This design was run with modified .lib files in place of the original ASAP7 PDK's. Gate delays, capacitances and power were changed (see the excerpt below), so these are not the results of the original ASAP7. The PDK's .lef, .gds and wire RC files are unchanged.

**config.mk**
```make
export PLATFORM = asap7
export DESIGN_NAME = mu0_reg16_serial_out
export DESIGN_NICKNAME = d
export VERILOG_FILES = /design/src/rtl/mu0_pkg.sv /design/src/rtl/mu0_bit_timer.sv /design/src/rtl/mu0_reg16_serial_out.sv
export SDC_FILE = /design/constraint.sdc
export NUM_CORES = 1
export LEC_CHECK = 0
export ABC_AREA = 0
export BC_NLDM_LIB_FILES = /design/modified/asap7sc7p5t_AO_RVT_FF_nldm_211120.lib /design/modified/asap7sc7p5t_INVBUF_RVT_FF_nldm_220122.lib /design/modified/asap7sc7p5t_OA_RVT_FF_nldm_211120.lib /design/modified/asap7sc7p5t_SIMPLE_RVT_FF_nldm_211120.lib /design/modified/asap7sc7p5t_SEQ_RVT_FF_nldm_220123.lib
export BUFFER_PORTS_ARGS = -buffer_cell BUFx2_ASAP7_75t_R
export CAP_MARGIN = 40
export CORE_MARGIN = 2
export CORE_UTILIZATION = 50
export CORNER = BC
export CTS_CLUSTER_SIZE = 14
export DETAILED_ROUTE_END_ITERATION = 8
export PLACE_DENSITY = 0.82
export SKIP_CTS_REPAIR_TIMING = 1
export SLEW_MARGIN = 20
export SYNTH_ARGS = -nofsm -noshare
export SYNTH_HDL_FRONTEND = slang
export SYNTH_HIERARCHICAL = 1
export SYNTH_MINIMUM_KEEP_SIZE = 0
export SYNTH_SLANG_ARGS = --single-unit
```
**constraint.sdc**
```tcl
# times in ps, capacitances in fF
create_clock -name Clk -period 230 [get_ports Clk]
set_clock_uncertainty 15 [all_clocks]
set_input_delay 11.5 -clock Clk [delete_from_list [all_inputs] [get_ports Clk]]
set_output_delay 11.5 -clock Clk [all_outputs]
set_load 10 [all_outputs]
```
**src/rtl/mu0_pkg.sv**
```systemverilog
// Shared definitions for the MU0 serial output block.
//   mu0_state_t : transmitter FSM state encoding
//   MU0_WIDTH   : default data word width
//   MU0_DIV     : default clocks per serial bit
//   cnt_width() : counter width for a modulus n, never less than one bit
package mu0_pkg;

    localparam int MU0_WIDTH = 16;
    localparam int MU0_DIV   = 4;

    typedef enum logic [1:0] {
        IDLE  = 2'd0,
        SHIFT = 2'd1,
        DONE  = 2'd2
    } mu0_state_t;

    function automatic int cnt_width(input int n);
        return (n > 1) ? $clog2(n) : 1;
    endfunction

endpackage

```
**src/rtl/mu0_bit_timer.sv**
```systemverilog
// Divide counter that sets the serial bit period.
//   Clk     : clock
//   Reset_n : asynchronous active-low reset
//   Enable  : count while high
//   Clear   : synchronous return to zero, wins over Enable
//   Tick    : high during the last clock of each bit period (count == DIV-1)
module mu0_bit_timer
    import mu0_pkg::*;
#(
    parameter int DIV = MU0_DIV
) (
    input  logic Clk,
    input  logic Reset_n,
    input  logic Enable,
    input  logic Clear,
    output logic Tick
);

    localparam int            CW = cnt_width(DIV);
    localparam logic [CW-1:0] TC = CW'(DIV - 1);

    logic [CW-1:0] cnt;

    always_ff @(posedge Clk or negedge Reset_n) begin
        if (!Reset_n) begin
            cnt <= '0;
        end else if (Clear) begin
            cnt <= '0;
        end else if (Enable) begin
            // Wrap on the terminal count so the counter never leaves 0..DIV-1.
            cnt <= (cnt == TC) ? '0 : cnt + CW'(1);
        end
    end

    // With DIV=1 the count is stuck at 0 == TC, so Tick fires every enabled cycle.
    assign Tick = Enable && (cnt == TC);

endmodule

```
**src/rtl/mu0_reg16_serial_out.sv**
```systemverilog
// Parallel-in, serial-out transmitter with a valid/ready capture port.
//   Clk      : clock, all state changes on its rising edge
//   Reset_n  : asynchronous active-low reset
//   In_valid : producer offers a word on D
//   In_ready : block can accept a word (decoded from the state register)
//   D        : parallel word to send
//   SDO      : serial data out (registered)
//   Frame    : high while bits are on SDO (registered)
//   Done     : one-cycle pulse after the last bit (registered)
//
// state | meaning
// IDLE  | waiting for In_valid; In_ready high, outputs low
// SHIFT | word on SDO, one bit every DIV clocks
// DONE  | single-cycle Done pulse, then back to IDLE
module mu0_reg16_serial_out
    import mu0_pkg::*;
#(
    parameter int WIDTH     = MU0_WIDTH,
    parameter int DIV       = MU0_DIV,
    parameter int MSB_FIRST = 1
) (
    input  logic             Clk,
    input  logic             Reset_n,
    input  logic             In_valid,
    output logic             In_ready,
    input  logic [WIDTH-1:0] D,
    output logic             SDO,
    output logic             Frame,
    output logic             Done
);

    localparam int            BW       = cnt_width(WIDTH);
    localparam logic [BW-1:0] LAST_BIT = BW'(WIDTH - 1);

    mu0_state_t       state, state_nxt;
    logic [WIDTH-1:0] shreg, shreg_nxt;
    logic [BW-1:0]    bit_cnt, bit_nxt;
    logic             sdo_nxt, frame_nxt, done_nxt;
    logic             capture, tick;

    // The bit about to go out always sits at the leading end of the shift register.
    function automatic logic lead_bit(input logic [WIDTH-1:0] v);
        return (MSB_FIRST != 0) ? v[WIDTH-1] : v[0];
    endfunction

    function automatic logic [WIDTH-1:0] shift_word(input logic [WIDTH-1:0] v);
        return (MSB_FIRST != 0) ? {v[WIDTH-2:0], 1'b0} : {1'b0, v[WIDTH-1:1]};
    endfunction

    mu0_bit_timer #(
        .DIV (DIV)
    ) u_bit_timer (
        .Clk     (Clk),
        .Reset_n (Reset_n),
        .Enable  (state == SHIFT),
        .Clear   (capture),
        .Tick    (tick)
    );

    always_ff @(posedge Clk or negedge Reset_n) begin
        if (!Reset_n) begin
            state   <= IDLE;
            shreg   <= '0;
            bit_cnt <= '0;
            SDO     <= 1'b0;
            Frame   <= 1'b0;
            Done    <= 1'b0;
        end else begin
            state   <= state_nxt;
            shreg   <= shreg_nxt;
            bit_cnt <= bit_nxt;
            SDO     <= sdo_nxt;
            Frame   <= frame_nxt;
            Done    <= done_nxt;
        end
    end

    always_comb begin
        state_nxt = state;
        shreg_nxt = shreg;
        bit_nxt   = bit_cnt;
        sdo_nxt   = SDO;
        frame_nxt = Frame;
        done_nxt  = 1'b0;
        capture   = 1'b0;

        case (state)
            IDLE: begin
                sdo_nxt   = 1'b0;
                frame_nxt = 1'b0;
                if (In_valid) begin
                    capture   = 1'b1;
                    shreg_nxt = D;
                    bit_nxt   = '0;
                    sdo_nxt   = lead_bit(D);
                    frame_nxt = 1'b1;
                    state_nxt = SHIFT;
                end
            end
            SHIFT: begin
                if (tick) begin
                    if (bit_cnt == LAST_BIT) begin
                        sdo_nxt   = 1'b0;
                        frame_nxt = 1'b0;
                        done_nxt  = 1'b1;
                        state_nxt = DONE;
                    end else begin
                        shreg_nxt = shift_word(shreg);
                        sdo_nxt   = lead_bit(shift_word(shreg));
                        bit_nxt   = bit_cnt + BW'(1);
                    end
                end
            end
            DONE: begin
                sdo_nxt   = 1'b0;
                frame_nxt = 1'b0;
                state_nxt = IDLE;
            end
            default: begin
                sdo_nxt   = 1'b0;
                frame_nxt = 1'b0;
                state_nxt = IDLE;
            end
        endcase
    end

    assign In_ready = (state == IDLE);

endmodule

```
**asap7_excerpts/config.mk**
```make
# From asap7/config.mk (excerpt)
# The design's config.mk overrides what is set with ?=.
export DONT_USE_CELLS          = *x1p*_ASAP7* *xp*_ASAP7*
export DONT_USE_CELLS          += SDF* ICG*
export IO_PLACER_H             ?= M4
export IO_PLACER_V             ?= M5
export MIN_ROUTING_LAYER       ?= M2
export MIN_CLK_ROUTING_LAYER   ?= M4
export MAX_ROUTING_LAYER       ?= M7
```
**asap7_excerpts/tech.lef**
```lef
# From asap7/lef/asap7_tech_1x_201209.lef (excerpt)
LAYER M1
  TYPE ROUTING ;
  DIRECTION VERTICAL ;
  PITCH 0.036 ;
  WIDTH 0.018 ;
END M1
LAYER M2
  TYPE ROUTING ;
  DIRECTION HORIZONTAL ;
  WIDTH 0.018 ;
  PITCH 0.045 0.036 ;
END M2
LAYER M3
  TYPE ROUTING ;
  DIRECTION VERTICAL ;
  PITCH 0.036 ;
  WIDTH 0.018 ;
END M3
LAYER M4
  TYPE ROUTING ;
  DIRECTION HORIZONTAL ;
  PITCH 0.048 ;
  WIDTH 0.024 ;
END M4
LAYER M5
  TYPE ROUTING ;
  DIRECTION VERTICAL ;
  PITCH 0.048 ;
  WIDTH 0.024 ;
END M5
LAYER M6
  TYPE ROUTING ;
  DIRECTION HORIZONTAL ;
  PITCH 0.064 ;
  WIDTH 0.032 ;
END M6
LAYER M7
  TYPE ROUTING ;
  DIRECTION VERTICAL ;
  PITCH 0.064 ;
  WIDTH 0.032 ;
  TYPE ROUTING ;
  DIRECTION VERTICAL ;
END M7
# From asap7/lef/asap7sc7p5t_28_R_1x_220121a.lef (excerpt)
SITE asap7sc7p5t
  CLASS CORE ;
  SIZE 0.054 BY 0.270 ;
END asap7sc7p5t
```
**asap7_excerpts/setRC.tcl**
```tcl
# From asap7/setRC.tcl (excerpt)
# Resistance in kohm and capacitance in fF, per um of wire. Final timing uses extracted values instead.
set_layer_rc -layer M2 -resistance 4.62311E-02 -capacitance 1.84542E-01
set_layer_rc -layer M3 -resistance 3.63251E-02 -capacitance 1.53955E-01
set_layer_rc -layer M4 -resistance 2.03083E-02 -capacitance 1.89434E-01
set_layer_rc -layer M5 -resistance 1.93005E-02 -capacitance 1.71593E-01
set_layer_rc -layer M6 -resistance 1.18619E-02 -capacitance 1.76146E-01
set_layer_rc -layer M7 -resistance 1.25311E-02 -capacitance 1.47030E-01
set_wire_rc -signal -resistance 3.23151E-02 -capacitance 1.73323E-01
set_wire_rc -clock -resistance 5.13971E-02 -capacitance 1.44549E-01
```
**asap7_excerpts/modified/cells.lib**
```liberty
/* modified .lib (not the original values) */
/* An excerpt, not the whole library; the values are the modified ones that the flow read. Cells:
   for some kinds of gate, the type with the most total area after synthesis of run 1. It also
   covers part of the worst setup path after layout of run 1. Some of that path's arcs have their
   delay table, with only the index points near the path's slews and loads. Of an arc's conditions,
   only those that set its delay on the path are kept. The other tables are samples, cut to their
   first index points. All files have the units and conditions of the first. Other cells, attributes
   and tables are omitted. */
/* /design/modified/asap7sc7p5t_AO_RVT_FF_nldm_211120.lib (modified) */
library (asap7sc7p5t_AO_RVT_FF_nldm_211120) {
  delay_model : table_lookup;
  capacitive_load_unit (1,ff);
  leakage_power_unit : "1pW";
  time_unit : "1ps";
  voltage_unit : "1V";
  input_threshold_pct_fall : 50;
  input_threshold_pct_rise : 50;
  nom_voltage : 0.77;
  output_threshold_pct_fall : 50;
  output_threshold_pct_rise : 50;
  slew_lower_threshold_pct_fall : 10;
  slew_lower_threshold_pct_rise : 10;
  slew_upper_threshold_pct_fall : 90;
  slew_upper_threshold_pct_rise : 90;
  lu_table_template (delay_template_7x7_x1) {
    variable_1 : input_net_transition;
    variable_2 : total_output_net_capacitance;
  }
  power_lut_template (power_template_7x7_x1) {
    variable_1 : input_transition_time;
    variable_2 : total_output_net_capacitance;
  }
  cell (AOI21x1_ASAP7_75t_R) {
    area : 0.11664;
    leakage_power () {
      value : 75.945;
    }
    pin (Y) {
      direction : output;
      function : "(!A1 * !B) + (!A2 * !B)";
      timing () {
        related_pin : "B";
        timing_sense : negative_unate;
        timing_type : combinational;
        when : "(A1 * !A2)";
        cell_rise (delay_template_7x7_x1) {
          index_1 ("5, 10");
          index_2 ("0.72, 1.44");
          values ( \
            "5.30197, 6.6292", \
            "6.33121, 7.67382" \
          );
        }
      }
      internal_power () {
        related_pin : "B";
        when : "(!A1 * !A2)";
        rise_power (power_template_7x7_x1) {
          index_1 ("5, 10, 20");
          index_2 ("0.36, 0.72, 1.44");
          values ( \
            "0.253344, 0.257074, 0.260951", \
            "0.249081, 0.25115, 0.2548", \
            "0.252392, 0.253132, 0.25446" \
          );
        }
      }
    }
    pin (A1) {
      direction : input;
      capacitance : 1.7605;
    }
    pin (A2) {
      direction : input;
      capacitance : 1.54747;
    }
    pin (B) {
      direction : input;
      capacitance : 1.7631;
    }
  }
}
/* /design/modified/asap7sc7p5t_INVBUF_RVT_FF_nldm_220122.lib (modified) */
library (asap7sc7p5t_INVBUF_RVT_FF_nldm_211120) {
  lu_table_template (delay_template_7x7_x1) {
    variable_1 : input_net_transition;
    variable_2 : total_output_net_capacitance;
  }
  cell (BUFx2_ASAP7_75t_R) {
    area : 0.0729;
    leakage_power () {
      value : 120.03;
    }
    pin (Y) {
      direction : output;
      function : "A";
    }
    pin (A) {
      direction : input;
      capacitance : 0.709762;
    }
  }
  cell (BUFx3_ASAP7_75t_R) {
    area : 0.08748;
    pin (Y) {
      direction : output;
      function : "A";
      timing () {
        related_pin : "A";
        timing_sense : positive_unate;
        timing_type : combinational;
        cell_fall (delay_template_7x7_x1) {
          index_1 ("20, 40");
          index_2 ("5.76, 11.52");
          values ( \
            "16.7448, 20.5466", \
            "20.5626, 24.4392" \
          );
        }
      }
    }
    pin (A) {
      direction : input;
      capacitance : 0.853021;
    }
  }
  cell (INVx1_ASAP7_75t_R) {
    area : 0.04374;
    leakage_power () {
      value : 26.4191;
    }
    pin (Y) {
      direction : output;
      function : "!A";
      timing () {
        related_pin : "A";
        timing_sense : negative_unate;
        timing_type : combinational;
        cell_rise (delay_template_7x7_x1) {
          index_1 ("5, 10");
          index_2 ("0.72, 1.44, 2.88");
          values ( \
            "5.76583, 7.9582, 12.2512", \
            "7.40664, 9.8251, 14.0988" \
          );
        }
      }
    }
    pin (A) {
      direction : input;
      capacitance : 0.704227;
    }
  }
}
/* /design/modified/asap7sc7p5t_OA_RVT_FF_nldm_211120.lib (modified) */
library (asap7sc7p5t_OA_RVT_FF_nldm_211120) {
  lu_table_template (delay_template_7x7_x1) {
    variable_1 : input_net_transition;
    variable_2 : total_output_net_capacitance;
  }
  cell (OAI21x1_ASAP7_75t_R) {
    area : 0.11664;
    leakage_power () {
      value : 89.7431;
    }
    pin (Y) {
      direction : output;
      function : "(!A1 * !A2) + (!B)";
      timing () {
        related_pin : "A1";
        timing_sense : negative_unate;
        timing_type : combinational;
        cell_rise (delay_template_7x7_x1) {
          index_1 ("5, 10");
          index_2 ("0.72, 1.44");
          values ( \
            "6.17552, 7.72743", \
            "7.39491, 8.92247" \
          );
        }
      }
    }
    pin (A1) {
      direction : input;
      capacitance : 1.30117;
    }
    pin (A2) {
      direction : input;
      capacitance : 1.13287;
    }
    pin (B) {
      direction : input;
      capacitance : 1.44783;
    }
  }
}
/* /design/modified/asap7sc7p5t_SIMPLE_RVT_FF_nldm_211120.lib (modified) */
library (asap7sc7p5t_SIMPLE_RVT_FF_nldm_250407) {
  lu_table_template (delay_template_7x7) {
    variable_1 : input_net_transition;
    variable_2 : total_output_net_capacitance;
  }
  power_lut_template (power_template_7x7) {
    variable_1 : input_transition_time;
    variable_2 : total_output_net_capacitance;
  }
  cell (AND5x1_ASAP7_75t_R) {
    area : 0.11664;
    cell_leakage_power : 46.0861;
    leakage_power () {
      value : 46.0861;
    }
    pin (Y) {
      direction : output;
      function : "(A * B * C * D * E)";
      timing () {
        related_pin : "C";
        timing_sense : positive_unate;
        timing_type : combinational;
        cell_fall (delay_template_7x7) {
          index_1 ("10, 20");
          index_2 ("5.76, 11.52, 23.04");
          values ( \
            "21.2015, 30.9808, 50.454", \
            "23.6144, 33.4036, 52.8699" \
          );
        }
      }
      internal_power () {
        related_pin : "E";
        rise_power (power_template_7x7) {
          index_1 ("5, 10, 20");
          index_2 ("5.76, 11.52, 23.04");
          values ( \
            "0.328619, 0.330147, 0.322023", \
            "0.32338, 0.323938, 0.318052", \
            "0.317346, 0.319478, 0.311098" \
          );
        }
      }
    }
    pin (A) {
      direction : input;
      capacitance : 0.628017;
    }
    pin (B) {
      direction : input;
      capacitance : 0.578353;
    }
    pin (C) {
      direction : input;
      capacitance : 0.576785;
    }
    pin (D) {
      direction : input;
      capacitance : 0.576427;
    }
    pin (E) {
      direction : input;
      capacitance : 0.62205;
    }
  }
  cell (NAND3x2_ASAP7_75t_R) {
    area : 0.2916;
    cell_leakage_power : 209.592;
    leakage_power () {
      value : 209.592;
    }
    pin (Y) {
      direction : output;
      function : "(!A) + (!B) + (!C)";
      timing () {
        related_pin : "A";
        timing_sense : negative_unate;
        timing_type : combinational;
        cell_rise (delay_template_7x7) {
          index_1 ("5, 10, 20");
          index_2 ("1.44, 2.88");
          values ( \
            "5.9136, 7.66141", \
            "7.18789, 8.90504", \
            "9.1932, 11.35" \
          );
        }
      }
    }
    pin (A) {
      direction : input;
      capacitance : 4.07645;
    }
    pin (B) {
      direction : input;
      capacitance : 3.97753;
    }
    pin (C) {
      direction : input;
      capacitance : 3.69039;
    }
  }
  cell (NOR3x1_ASAP7_75t_R) {
    area : 0.16038;
    cell_leakage_power : 63.0327;
    leakage_power () {
      value : 63.0327;
    }
    pin (Y) {
      direction : output;
      function : "(!A * !B * !C)";
      timing () {
        related_pin : "A";
        timing_sense : negative_unate;
        timing_type : combinational;
        cell_rise (delay_template_7x7) {
          index_1 ("5, 10");
          index_2 ("0.72, 1.44");
          values ( \
            "5.23928, 6.85126", \
            "6.30337, 7.93695" \
          );
        }
      }
    }
    pin (A) {
      direction : input;
      capacitance : 1.42088;
    }
    pin (B) {
      direction : input;
      capacitance : 1.38253;
    }
    pin (C) {
      direction : input;
      capacitance : 1.34363;
    }
  }
  cell (OR3x1_ASAP7_75t_R) {
    area : 0.08748;
    cell_leakage_power : 87.368;
    leakage_power () {
      value : 87.368;
    }
    pin (Y) {
      direction : output;
      function : "(A) + (B) + (C)";
    }
    pin (A) {
      direction : input;
      capacitance : 0.77136;
    }
    pin (B) {
      direction : input;
      capacitance : 0.723561;
    }
    pin (C) {
      direction : input;
      capacitance : 0.762596;
    }
  }
  cell (OR4x1_ASAP7_75t_R) {
    area : 0.10206;
    pin (Y) {
      direction : output;
      function : "(A) + (B) + (C) + (D)";
      timing () {
        related_pin : "C";
        timing_sense : positive_unate;
        timing_type : combinational;
        cell_fall (delay_template_7x7) {
          index_1 ("10, 20, 40, 80");
          index_2 ("1.44, 2.88, 5.76");
          values ( \
            "33.0895, 38.5057, 47.6162", \
            "35.1174, 40.5339, 49.6477", \
            "38.6635, 44.1478, 53.3585", \
            "44.0946, 49.7566, 59.1572" \
          );
        }
      }
    }
    pin (A) {
      direction : input;
      capacitance : 0.775177;
    }
    pin (B) {
      direction : input;
      capacitance : 0.724101;
    }
    pin (C) {
      direction : input;
      capacitance : 0.722554;
    }
    pin (D) {
      direction : input;
      capacitance : 0.743923;
    }
  }
  cell (TIEHIx1_ASAP7_75t_R) {
    area : 0.04374;
    cell_leakage_power : 1.01187;
    leakage_power () {
      value : 1.01187;
    }
    pin (H) {
      direction : output;
      function : "1";
    }
  }
  cell (XOR2x1_ASAP7_75t_R) {
    area : 0.17496;
    cell_leakage_power : 138.13;
    leakage_power () {
      value : 138.13;
    }
    pin (Y) {
      direction : output;
      function : "(A * !B) + (!A * B)";
      timing () {
        related_pin : "A";
        timing_sense : non_unate;
        timing_type : combinational;
        cell_rise (delay_template_7x7) {
          index_1 ("5, 10, 20");
          index_2 ("0.72, 1.44, 2.88");
          values ( \
            "6.95905, 8.64805, 11.9165", \
            "7.92837, 9.62507, 12.9185", \
            "9.4268, 11.3879, 14.906" \
          );
        }
      }
    }
    pin (A) {
      direction : input;
      capacitance : 1.68345;
    }
    pin (B) {
      direction : input;
      capacitance : 1.67995;
    }
  }
}
/* /design/modified/asap7sc7p5t_SEQ_RVT_FF_nldm_220123.lib (modified) */
library (asap7sc7p5t_SEQ_RVT_FF_nldm_220123) {
  lu_table_template (delay_template_7x7) {
    variable_1 : input_net_transition;
    variable_2 : total_output_net_capacitance;
  }
  power_lut_template (passive_power_template_7x1) {
    variable_1 : input_transition_time;
  }
  cell (DFFASRHQNx1_ASAP7_75t_R) {
    area : 0.37908;
    leakage_power () {
      value : 251.686;
    }
    pin (QN) {
      direction : output;
      function : "IQN";
      timing () {
        related_pin : "CLK";
        timing_sense : non_unate;
        timing_type : rising_edge;
        cell_fall (delay_template_7x7) {
          index_1 ("10, 20, 40");
          index_2 ("2.88, 5.76");
          values ( \
            "55.0557, 66.0344", \
            "58.253, 69.2322", \
            "62.9698, 73.958" \
          );
        }
      }
    }
    pin (CLK) {
      direction : input;
      capacitance : 0.72957;
      internal_power () {
        when : "(!D * !RESETN * !SETN * !QN)";
        rise_power (passive_power_template_7x1) {
          index_1 ("5, 10, 20");
          values ( \
            "0.297705, 0.293397, 0.289225" \
          );
        }
      }
    }
    pin (D) {
      direction : input;
      capacitance : 0.903972;
    }
    pin (RESETN) {
      direction : input;
      capacitance : 1.16422;
    }
    pin (SETN) {
      direction : input;
      capacitance : 1.68847;
    }
    ff (IQN,IQNN) {
      clear : "!SETN";
      clocked_on : "CLK";
      next_state : "!D";
      preset : "!RESETN";
    }
  }
}
```
Results with the modified .lib:
# [Cells and area after synthesis of run 1, for the excerpt's cell types]
[synth_cells_by_type] cell_type="DFFASRHQNx1" count=26 total_area_um2=9.856
[synth_cells_by_type] cell_type="AOI21x1" count=17 total_area_um2=1.983
[synth_cells_by_type] cell_type="AND5x1" count=15 total_area_um2=1.750
[synth_cells_by_type] cell_type="OAI21x1" count=15 total_area_um2=1.750
[synth_cells_by_type] cell_type="OR3x1" count=17 total_area_um2=1.487
[synth_cells_by_type] cell_type="BUFx2" count=11 total_area_um2=0.802
[synth_cells_by_type] cell_type="INVx1" count=11 total_area_um2=0.481
[synth_cells_by_type] cell_type="NOR3x1" count=2 total_area_um2=0.321
[synth_cells_by_type] cell_type="NAND3x2" count=1 total_area_um2=0.292
[synth_cells_by_type] cell_type="OR4x1" count=2 total_area_um2=0.204
[synth_cells_by_type] cell_type="XOR2x1" count=1 total_area_um2=0.175
[synth_cells_by_type] cell_type="TIEHIx1" count=2 total_area_um2=0.087
[synth_cells_by_type] cell_type="types not in the excerpt (17)" count=26 total_area_um2=3.091
[synth_cells_by_type] cell_type="total" count=146 total_area_um2=22.278

# [Worst setup path after layout of run 1, arc by arc]
# With extracted wires. A load is pins plus wire; the timer also models wire resistance, so a delay can differ from the table's value at that load.
[layout_path_start] path_kind="register to register" launch_clock_arrival_ps=32.7
[layout_arcs] cell_type="DFFASRHQNx1" arc="CLK -> QN" edge_in_out="rise -> fall" wire_delay_in_ps=0.0 in_slew_ps=31.7 fanout=3 output_load_fF=3.19 arc_delay_ps=62.1
[layout_arcs] cell_type="OR4x1" arc="C -> Y" edge_in_out="fall -> fall" wire_delay_in_ps=0.2 in_slew_ps=32.9 fanout=4 output_load_fF=3.67 arc_delay_ps=45.2
[layout_arcs] cell_type="OR3x2" arc="C -> Y" edge_in_out="fall -> fall" wire_delay_in_ps=0.4 in_slew_ps=29.7 fanout=2 output_load_fF=4.52 arc_delay_ps=39.0
[layout_arcs] cell_type="BUFx3" arc="A -> Y" edge_in_out="fall -> fall" wire_delay_in_ps=0.2 in_slew_ps=22.8 fanout=15 output_load_fF=10.49 arc_delay_ps=19.7
[layout_arcs] cell_type="AND5x1" arc="C -> Y" edge_in_out="fall -> fall" wire_delay_in_ps=1.8 in_slew_ps=18.6 fanout=1 output_load_fF=1.81 arc_delay_ps=16.5
[layout_arcs] cell_type="AOI21x1" arc="B -> Y" edge_in_out="fall -> rise" wire_delay_in_ps=0.1 in_slew_ps=9.0 fanout=1 output_load_fF=0.94 arc_delay_ps=6.5
[layout_capture] t_arrival_ps=224.6 required_ps=232.8 slack_ps=8.3

Results with the modified .lib:
==> results of run 1 <==
[power by group through the flow]
stage	Combinational, W	Clock [W]	Sequential [W]
after floorplan	0.000412	0	0.000302
after global placement	0.000461	0	0.000302
after detailed placement	0.000470	0	0.000304
after CTS	0.000471	0.0000821	0.000299
after global routing	0.000512	0.0000861	0.000303
final	0.000492	0.0000823	0.000298
[cells in the final DEF, fill, tap and decap left out, types with 2 or more instances in the layout]
cell | netlist | routed
AND2x2 | 4 | 4
AND5x1 | 15 | 15
AO21x1 | 3 | 3
AO32x1 | 3 | 3
AOI21x1 | 17 | 17
BUFx2 | 11 | 67
BUFx3 | 0 | 9
DFFASRHQNx1 | 26 | 26
INVx1 | 11 | 11
NAND2x1 | 2 | 2
NOR2x1 | 2 | 2
NOR3x1 | 2 | 2
OAI21x1 | 15 | 15
OR3x1 | 17 | 17
OR4x1 | 2 | 2
TIEHIx1 | 2 | 26
[registers in the layout, summed over array words and instances (netlist names)]
| register | flops |
|---|---|
| Done | 1 |
| Frame | 1 |
| SDO | 1 |
| bit_cnt | 4 |
| shreg | 15 |
| state | 2 |
| u_bit_timer/cnt | 2 |
[stage by stage]
step,total power [W],area (sq um),worst slack (ps)
after floorplan,0.000714,23.3,3.39
after detailed placement,0.000774,26.2,16.2
after global routing,0.000901,29.5,3.03
after global placement,0.000763,26.2,18.6
after CTS,0.000852,26.4,10.0
final,0.000873,29.5,8.26
[final cells by class]
type,count,area (sq um)
sequential,26,9.86
tie,26,1.14
clock buffer,3,0.219
tap,48,1.40
multi-input combinational,93,10.6
timing repair buffer,74,5.60
fill,238,13.2
inverter,13,0.642
[layer usage]
| metal | global-route usage | vias up |
|---|---|---|
| M1 | - | 684 |
| M2 | 0.103 | 1019 |
| M3 | 0.0909 | 106 |
| M4 | 0.0147 | 18 |
| M5 | 0.0240 | 0 |
| M6 | 0 | 0 |
| M7 | 0 | - |
[worst max-delay path, stage by stage (launching register included)]
cell and delay [ps]:
DFFASRHQNx1 62, OR4x1 45, OR3x2 39, BUFx3 20, AND5x1 17, AOI21x1 7
[worst max path at each step]
stage	cells after the start	slack [ps]	startpoint	end
6_report	5	8	bit_cnt[2]	shreg[8]
3_5_place_dp	5	16	bit_cnt[2]	shreg[5]
4_1_cts	5	10	bit_cnt[2]	shreg[5]
5_1_grt	6	3	state[0]	shreg[0]
3_3_place_gp	5	19	bit_cnt[2]	shreg[5]
2_1_floorplan	6	3	state[1]	bit_cnt[2]
[kinds of logic after synthesis]
| kind of cell | count (synthesis) | synth area share |
|---|---|---|
| buffers and inverters | 25 | 0.0766 |
| other | 2 | 0.00393 |
| AO/OA/AOI/OAI | 42 | 0.221 |
| XOR/XNOR | 1 | 0.00785 |
| flip-flops | 26 | 0.442 |
| AND/OR/NAND/NOR | 50 | 0.249 |
==> results summary, run 1 <==
The relative contribution of the clock network to total power is 0.094. The overall overflow remaining after global route is 0. The area inside the core boundary is 42.7 sq um. Of the synthesized area, sequential elements account for 0.442.

The tightest min-delay check is of the input port to asynchronous set/reset pin type. TritonCTS built the clock tree. The minimum hold slack came out at 0.502 ps. The depth of the CTS H-tree came out at 1. The die covers 114 sq um.

The number of placed cells counting well taps is 238. The horizontal die dimension came out at 10.7 um. The number of different library cells used by synthesis comes to 29. The maximum vdd ir drop came out at 0.00637 V. The peak clock frequency supported by timing came out at 4.51 GHz. The initial standard-cell utilization of the core came out at 0.522. The number of global-route vias before repair came out at 1491. The number of search-and-repair iterations in the first detailed-routing pass came out at 3. The clock net sink count is 26.

The die span in y is 10.7 um. In the post-synthesis netlist, the biggest area contributors are DFFASRHQNx1, AOI21x1, AND5x1. The data required time of the worst path is 233 ps.

The power share of the combinational group came out at 0.564. The total number of vias came out at 1827. Summed over all cells, the static leakage comes to 18.7 nW.

The synthesis-to-finish area growth came out at 32.3%. The sum of net half-perimeters after detailed placement came out at 322 um. The number of DRC markers in iteration 0 is 44. In this run the tool buffered the top-level ports with 22 buffer cells. The I/O pin count is 23.

The data arrival time of the critical path came out at 225 ps. The power density normalized to cell area is 29600 mW/mm^2. The detailed-route wire length came out at 466 um. The post-synthesis cell area is 22.3 sq um. The routed wire length on M4 is 41 um. The reg-to-reg critical path startpoint is bit_cnt[2].

Signal routing reaches up to M5. The relative max-transition margin came out at 0.710. Clock-pin slew was measured on the worst setup and hold paths at 34 ps. The Yosys step of the flow raised 33 warnings. The wire length the detailed router placed on M2 is 161 um. Dividing the final minimum period by the clock period gives 0.964. The post-route non-filler standard cell count came out at 283. The count of standard-cell rows came out at 24. In the synthesized netlist the dominant register cell turns out to be DFFASRHQNx1. The total net switching power came out at 0.000435 W. The global-route wire length before repair is 712 um. For this run, asynchronously set or reset flops after synthesis account for 1.00.

Setup repair after global routing left no endpoint under its margin. The sequential share of power is 0.342. The final-stage net count is 256. The internal cell power is 0.000439 W. The worst setup path is launched from a flip-flop. 0 antenna diodes ended up in the layout.

The worst register-to-register path ends at shreg[8]. The number of buffers on the longest clock path is 2. In this run the register-to-register setup slack is 8 ps.

The critical path is of the flip-flop to flip-flop type. Clock latency on the worst-skew pair, taken at its later pin, is 33 ps. The post-route minimum period is 222 ps. TritonCTS created 3 clock buffers.

Routability-driven placement finished with a final weighted congestion of 0.492. The routed design uses 240 um of M3 wire. Using the TritonRoute via totals, the vias-per-cell ratio works out to 6.46. The detailed-route wire length per cell came out at 1.65 um. Each instance of the synthesized netlist takes up on average 0.153 sq um.

The aggregate negative setup slack came out at 0 ps. The fraction of power spent switching nets is 0.498. The most frequent cell after synthesis is DFFASRHQNx1. The tool flagged a number of max-cap violations equal to 0. The clock root buffer is BUFx2. The maximum number of pins on one net before global-route repair came out at 36. The synthesized design contains 26 register bits. The final number of max-transition violations is 0. At the end of the flow the core is filled with cells to 0.691. The total DRC errors in the routed layout came out at 0. The top-area cell type share of the netlist area is 0.442. DFFASRHQNx1 takes more of the synthesized area than any other cell. The share of layout cells above drive strength 1 is 0.387. Along the worst path, the maximum fanout reaches 15. In the synthesized netlist, the cells that appear most often are DFFASRHQNx1, AOI21x1, OR3x1. In the global route stage, overall resource usage came out at 0.0475. At the pin with the least slew margin, the transition time is 92.8 ps. The run finished with clean final reports. For the worst flop-to-flop path, the logic depth is 5. After technology mapping, the gate count stands at 146. The hold violation count in the final report is 0. Once detail routing completed, the nets flagged for antenna violations numbered 0.

Setup violations remaining at the end of the flow were counted as 0. The worst setup path is captured at a flip-flop.
Power figures use the tool's default switching activity.
==> run 2, diff against run 1 <==
--- a/config.mk
+++ b/config.mk
@@ -14,7 +14,7 @@
 export CORNER = BC
 export CTS_CLUSTER_SIZE = 14
 export DETAILED_ROUTE_END_ITERATION = 8
-export PLACE_DENSITY = 0.82
+export PLACE_DENSITY = 0.79
 export SKIP_CTS_REPAIR_TIMING = 1
 export SLEW_MARGIN = 20
 export SYNTH_ARGS = -nofsm -noshare
==> constraint.sdc (replaced) <==
# times in ps, capacitances in fF
create_clock -name Clk -period 225 [get_ports Clk]
set_clock_uncertainty 15 [all_clocks]
set_input_delay 11.25 -clock Clk [delete_from_list [all_inputs] [get_ports Clk]]
set_output_delay 11.25 -clock Clk [all_outputs]
set_load 10 [all_outputs]
Results with the modified .lib:
==> run 2 against run 1 <==
Against the previous run:
- final area up 2.3%
- maximum frequency grew 0.50%
- sequential share of layout area shrank 0.76 points
- global-route usage up 0.45 points
- clock power grew 14%
- sequential power grew 3%
- clock-buffer cell count is the same
- critical path depth unchanged
- largest cell class unchanged
==> results summary, run 2 (synthesis gave the netlist of run 1 again) <==
The clock net sink count was 26 (unchanged). The internal cell power came out at 0.000465 W (+6.0%). The slew at the pin closest to its max-slew limit is 90.8 ps (-2.00 ps). The total number of vias was 1874 (+2.6%). The depth of the CTS H-tree is 1 (unchanged). The number of search-and-repair iterations in the first detailed-routing pass came out at 3 (unchanged). The power share of the combinational group is 0.566 (+0.002). The total setup violations reported at the end of the flow came out at 0 (unchanged). STA classifies the critical path endpoint as a flip-flop.

The post-route minimum period was 221 ps (-1.11 ps). The number of global-route vias before repair is 1593 (+6.8%). The most frequent standard cell in the layout excluding fill and tap cells is BUFx2. The worst setup path is launched from a flip-flop. The clock root buffer is BUFx2.

The startpoint of the worst setup timing path is bit_cnt[2]. The total net switching power is 0.000460 W (+5.9%). The peak clock frequency supported by timing came out at 4.53 GHz (+0.50%).

TritonCTS built the clock tree. The number of DRC markers in iteration 0 is 53 (+20%). The leakage dissipation came out at 19.6 nW (+4.8%). The minimum hold slack is 0.958 ps (+0.456 ps). Setup repair after global routing left no endpoint under its margin. The total DRC errors in the routed layout is 0 (unchanged).

The final number of max-transition violations is 0 (unchanged). The I/O pin count came out at 23 (unchanged). The relative max-transition margin is 0.716 (+0.00626).

The top fanout value on the critical path is 15 (unchanged). The worst setup path is of the flip-flop to flip-flop kind. The relative contribution of the clock network to total power is 0.102 (+0.008).

The detailed-route wire length per cell came out at 1.71 um (+4.1%). The die span in y came to 10.7 um (unchanged). The part of the cycle the worst path needs is 0.981 (+0.0165).

The horizontal die dimension is 10.7 um (unchanged). The final-stage net count came out at 262 (+2.3%). The start point of the worst min-delay path is D[0]. The maximum vdd ir drop came out at 0.00676 V (+6.0%). The per-cell via count in the routed design is 6.46 (about the same). The number of buffers on the longest clock path came out at 2 (unchanged). The maximum number of pins on one net before global-route repair is 36 (unchanged). The count of standard-cell rows is 24 (unchanged).

The data required time of the worst path is 230 ps (-3 ps). The max-capacitance violation count is 0 (unchanged). The largest registers in the layout are shreg x15, bit_cnt x4. The weighted congestion reported at the end of routability-driven placement came out at 0.499 (+1.2%). The synthesis-to-finish area growth came out at 35.4%. The clock slew at the register clock pins of the worst setup and hold paths is 37 ps (+3 ps). The worst hold path class is input port to flip-flop. The global-route usage over all layers came out at 0.0520 (+0.00450). The routed wire length on M4 is 48 um (+17%). The M3 routed wirelength came out at 264 um (+10%). The startpoint identified for the worst register-to-register timing path is bit_cnt[2]. The sequential share of power came out at 0.333 (-0.009).

The data arrival time of the critical path was 225 ps (about the same). The top cell types in the final layout, fill and taps aside, are BUFx2, DFFASRHQNx1, TIEHIx1, OR3x1, AOI21x1. The family of cells with the greatest summed delay on the critical path is simple AND/OR/NAND/NOR gates. The global-route wire length before repair came out at 772 um (+8.4%). The flip-flop count of the largest register after layout came to 15 (unchanged). The number of diodes added for antenna fixing came out at 0 (unchanged).

The detailed-route wire length came out at 497 um (+6.7%). The area of the die came out at 114 sq um (unchanged). The residual antenna-violating net count after detailed routing is 0 (unchanged). The hold violation count in the final report is 0 (unchanged).

The share of layout cells above drive strength 1 is 0.405 (+0.0177). The clock latency at the later pin of the worst-skew pair came to 35 ps (+3 ps). The fraction of power spent switching nets came to 0.498 (about the same). The initial standard-cell utilization of the core is 0.522 (unchanged). The wire length the detailed router placed on M2 is 161 um (unchanged). The power density normalized to cell area came out at 30700 mW/mm^2 (+3.6%). The run finished with clean final reports.

The cell with the largest stage delay on the worst path is DFFASRHQNx1. The number of buffer and inverter instances along the worst setup path is 1 (unchanged). The largest incremental delay on the critical path is 65 ps (+2 ps). The sum of net half-perimeters after detailed placement is 335 um (+4.1%). The count of buffers from port buffering came to 22 (unchanged). The number of buffers inserted during clock tree synthesis came out at 3 (unchanged).

The aggregate negative setup slack was 0 ps (unchanged). Traced cell by cell, the critical path runs through OR4x1 -> OR3x2 -> BUFx3 -> AND5x1 -> AOI21x1. More flip-flops sit in one register than any other, and that register is shreg. The area inside the core boundary came out at 42.7 sq um (unchanged). The overall overflow remaining after global route came to 0 (unchanged).
run 2: cell types whose count changed in the layout (fill, tap and decap cells not counted):
cell    before  now
BUFx2       67   70
BUFx3        9   10
BUFx6f       1    3
INVx4        1    2
run 2: layout make-up:
cell class | count | area [sq um]
Fill cell | 216 | 12.5
Multi-Input combinational cell | 93 | 10.6
Sequential cell | 26 | 9.86
Timing Repair Buffer | 80 | 6.20
Tap cell | 48 | 1.40
Tie cell | 26 | 1.14
Inverter | 13 | 0.642
Clock buffer | 3 | 0.219
Clock inverter | 1 | 0.0875
run 2: final timing paths:
path / endpoint / slack, ps / cells after the start
min in group asynchronous: Frame / 7 / 6
setup / recovery: shreg[13] / 4 / 5
hold / removal: shreg[0] / 1 / 6
hold reg to reg: shreg[13] / 30 / 1
max in group asynchronous: shreg[13] / 161 / 6
setup reg to reg: shreg[13] / 4 / 5
run 2: worst min-delay path: cells and delay by family:
family          cells  cell delay (ps)
buf+inv             5               46
compound gates      1               11
run 2: layer usage:
layer  GRT usage  vias up  share of wire
M6             0        0              0
M7             0        -              0
M2         0.116     1032           0.32
M5        0.0217        0          0.044
M1             -      697              -
M4        0.0154       21          0.097
M3         0.100      124           0.53
run 2: power groups by stage:
stage | clock network (W) | logic, W | registers [W]
3_3_place_gp | 0 | 0.000486 | 0.000309
4_1_cts | 0.0000934 | 0.000497 | 0.000307
6_report | 0.0000940 | 0.000523 | 0.000308
5_1_grt | 0.0000975 | 0.000543 | 0.000312
3_5_place_dp | 0 | 0.000496 | 0.000311
2_1_floorplan | 0 | 0.000423 | 0.000309
run 2: through the flow:
| step | power [W] | util | std cells | area, sq um | setup slack (ps) |
|---|---|---|---|---|---|
| CTS | 0.000897 | 0.630 | 245 | 26.9 | 7.22 |
| detailed placement | 0.000807 | 0.623 | 241 | 26.6 | 18.4 |
| global route | 0.000952 | 0.707 | 290 | 30.2 | 2.50 |
| global placement | 0.000795 | 0.623 | 241 | 26.6 | 21.3 |
| finish | 0.000925 | 0.707 | 290 | 30.2 | 4.37 |
| floorplan | 0.000731 | - | 170 | 23.3 | 1.19 |
==> run 3, diff against run 2 <==
--- a/config.mk
+++ b/config.mk
@@ -14,7 +14,8 @@
 export CORNER = BC
 export CTS_CLUSTER_SIZE = 14
 export DETAILED_ROUTE_END_ITERATION = 8
-export PLACE_DENSITY = 0.79
+export PLACE_DENSITY = 0.7
+export SETUP_SLACK_MARGIN = 30.0
 export SKIP_CTS_REPAIR_TIMING = 1
 export SLEW_MARGIN = 20
 export SYNTH_ARGS = -nofsm -noshare
@@ -22,3 +23,4 @@
 export SYNTH_HIERARCHICAL = 1
 export SYNTH_MINIMUM_KEEP_SIZE = 0
 export SYNTH_SLANG_ARGS = --single-unit
+export TNS_END_PERCENT = 10
Results with the modified .lib:
==> run 3 against run 2 <==
Against the previous run:
- final area grew 0.68%
- die area did not move
- first-iteration DRC count is 26% lower
- non-clock buffer count grew 1
- routed wire length is 6.2% lower
- combinational power is 1% lower
- maximum frequency grew 0.24%
==> results summary, run 3 (synthesis gave the netlist of run 1 again) <==
The residual antenna-violating net count after detailed routing came to 0 (unchanged). The overall power is 0.000903 W (-2.3%). STA classifies the critical path startpoint as a flip-flop. Leaving out fill and tap cells, the most frequent cells in the layout are BUFx2, DFFASRHQNx1, TIEHIx1, OR3x1, AOI21x1. The peak clock frequency supported by timing came out at 4.54 GHz (+0.24%). The aggregate negative setup slack is 0 ps (unchanged).

The max-capacitance violation count is 0 (unchanged). Leaving out fill and tap cells, the most frequent cell in the layout is BUFx2. The flow ran to the end, and the final reports show no timing, DRC or antenna violations. The count of standard-cell rows came out at 24 (unchanged).

The clock slew at the register clock pins of the worst setup and hold paths came out at 32 ps (-5 ps). The number of buffers on the longest clock path was 2 (unchanged). The number of buffers inserted during clock tree synthesis is 3 (unchanged).

The path class of the tightest hold or removal check is input port to asynchronous set/reset pin. The final-stage net count came out at 263 (+0.38%). The leakage dissipation is 20.7 nW (+5.5%). The total DRC errors in the routed layout is 0 (unchanged). The share of layout cells above drive strength 1 came out at 0.417 (+0.0124). The clock net sink count is 26 (unchanged). The number of DRC markers in iteration 0 came out at 39 (-26%). The critical path is of the flip-flop to flip-flop type. The fraction of power spent switching nets is 0.492 (-0.00605).

The global-route wire length before repair is 705 um (-8.7%). The I/O pin count came to 23 (unchanged). The clock root buffer is BUFx2.

The number of diodes added for antenna fixing came to 0 (unchanged). The number of global-route vias before repair is 1521 (-4.5%). The detailed-route wire length came out at 466 um (-6.2%). The relative max-transition margin is 0.705 (-0.0113). The register with the most flip-flops in the final layout is shreg.

The data arrival time of the critical path came to 223 ps (-2 ps). The power density normalized to cell area is 29700 mW/mm^2 (-3.0%). The global-route usage over all layers came out at 0.0470 (-0.00500). The per-cell via count in the routed design is 6.33 (-2.0%). The sum of net half-perimeters after detailed placement came to 324 um (-3.4%). The part of the cycle the worst path needs came out at 0.978 (-0.00233). The number of search-and-repair iterations in the first detailed-routing pass is 2 (-1). The capturing element type of the critical path is a flip-flop. The area inside the core boundary is 42.7 sq um (unchanged). The total setup violations reported at the end of the flow came to 0 (unchanged). The detailed-route wire length per cell is 1.61 um (-6.2%). The data required time of the worst path came out at 228 ps (-2 ps). The hold violation count in the final report came out at 0 (unchanged). The flip-flop count of the largest register after layout is 15 (unchanged). The maximum number of pins on one net before global-route repair came out at 36 (unchanged). The final number of max-transition violations came out at 0 (unchanged).

The slowest stage of the critical path belongs to the cell DFFASRHQNx1. The family of cells with the greatest summed delay on the critical path is simple AND/OR/NAND/NOR gates. The overall overflow remaining after global route is 0 (unchanged). The signal on the critical path passes through BUFx6f -> OR3x2 -> BUFx6f -> AND5x1 -> AOI21x1. The maximum vdd ir drop is 0.00549 V (-19%). The slew at the pin closest to its max-slew limit is 94.4 ps (+3.63 ps). The area of the die is 114 sq um (unchanged). The total number of vias came out at 1836 (-2.0%). The weighted congestion reported at the end of routability-driven placement is 0.503 (+0.84%). The depth of the CTS H-tree is 1 (unchanged). The top fanout value on the critical path is 35 (+20). The count of buffers from port buffering is 22 (unchanged). The horizontal die dimension came to 10.7 um (unchanged). The synthesis-to-finish area growth is 36.3%. The initial standard-cell utilization of the core came out at 0.522 (unchanged). TritonCTS built the clock tree. The largest registers in the layout are shreg x15, bit_cnt x4. The clock latency at the later pin of the worst-skew pair is 33 ps (-2 ps). The power share of the combinational group was 0.571 (+0.005). The die span in y is 10.7 um (unchanged).

The sequential share of power is 0.336 (+0.003). The internal cell power is 0.000459 W (-1.2%). The relative contribution of the clock network to total power is 0.092 (-0.010). The cell that appears most often on the critical path is BUFx6f. The total net switching power is 0.000444 W (-3.5%). The largest incremental delay on the critical path came to 62 ps (-2 ps). The number of buffer and inverter instances along the worst setup path is 2 (+1). The count of filler cells inserted in the layout is 248 (+15%).

Setup repair after global routing could not meet its margin everywhere. The post-route minimum period came out at 220 ps (-0.523 ps).
run 3: cell types whose count changed in the layout (fill, tap and decap cells not counted), sizes merged:
| cell | before | now |
|---|---|---|
| BUF | 83 | 84 |
| INV | 14 | 13 |
run 3: routing by layer:
| metal | wire length (um) | vias to the layer above | track usage |
|---|---|---|---|
| M6 | 0 | 0 | 0 |
| M2 | 160 | 1017 | 0.101 |
| M7 | 0 | - | 0 |
| M1 | - | 698 | - |
| M5 | 24 | 0 | 0.0192 |
| M4 | 43 | 18 | 0.0136 |
| M3 | 238 | 103 | 0.0950 |
run 3: worst register-to-register path, stage by stage (launching register included):
cell         delay [ps]
DFFASRHQNx1          62
BUFx6f               20
OR3x2                68
BUFx6f               15
AND5x1               19
AOI21x1               7
run 3: final timing paths:
check	slack [ps]	startpoint	cells past startpoint	end
max reg2reg	5	state[0]	5	shreg[14]
min	1	Reset_n	5	u_bit_timer/cnt[0]
min in group Clk	1	D[15]	6	SDO
max	5	state[0]	5	shreg[14]
min reg2reg	30	shreg[8]	1	shreg[8]
max in group asynchronous	167	Reset_n	5	shreg[2]
run 3: power by group through the flow:
stage                clock, W  sequential, W  combinational (W)
floorplan                   0       0.000309           0.000425
global placement            0       0.000309           0.000477
detailed placement          0       0.000311           0.000484
CTS                 0.0000837       0.000306           0.000485
global route        0.0000877       0.000307           0.000537
finish              0.0000832       0.000304           0.000516
run 3: layout make-up:
type                       instances  area, sq um  area share
timing repair buffer              81         6.39       0.210
tap                               48         1.40      0.0461
inverter                          13        0.671      0.0221
sequential                        26         9.86       0.325
tie                               26         1.14      0.0374
clock buffer                       3        0.219     0.00720
multi-input combinational         93         10.7       0.352
run 3: per-stage QoR:
step / utilization / hold slack, ps / cells / area (sq um) / worst slack, ps
after detailed placement: 0.618 / 5.76 / 239 / 26.4 / 8.13
final: 0.711 / 0.957 / 290 / 30.4 / 4.89
after floorplan: - / -23.0 / 170 / 23.4 / 5.18
after global routing: 0.711 / 1.65 / 290 / 30.4 / 6.53
after CTS: 0.623 / -33.8 / 242 / 26.6 / 2.42
after global placement: 0.618 / 5.68 / 239 / 26.4 / 12.1
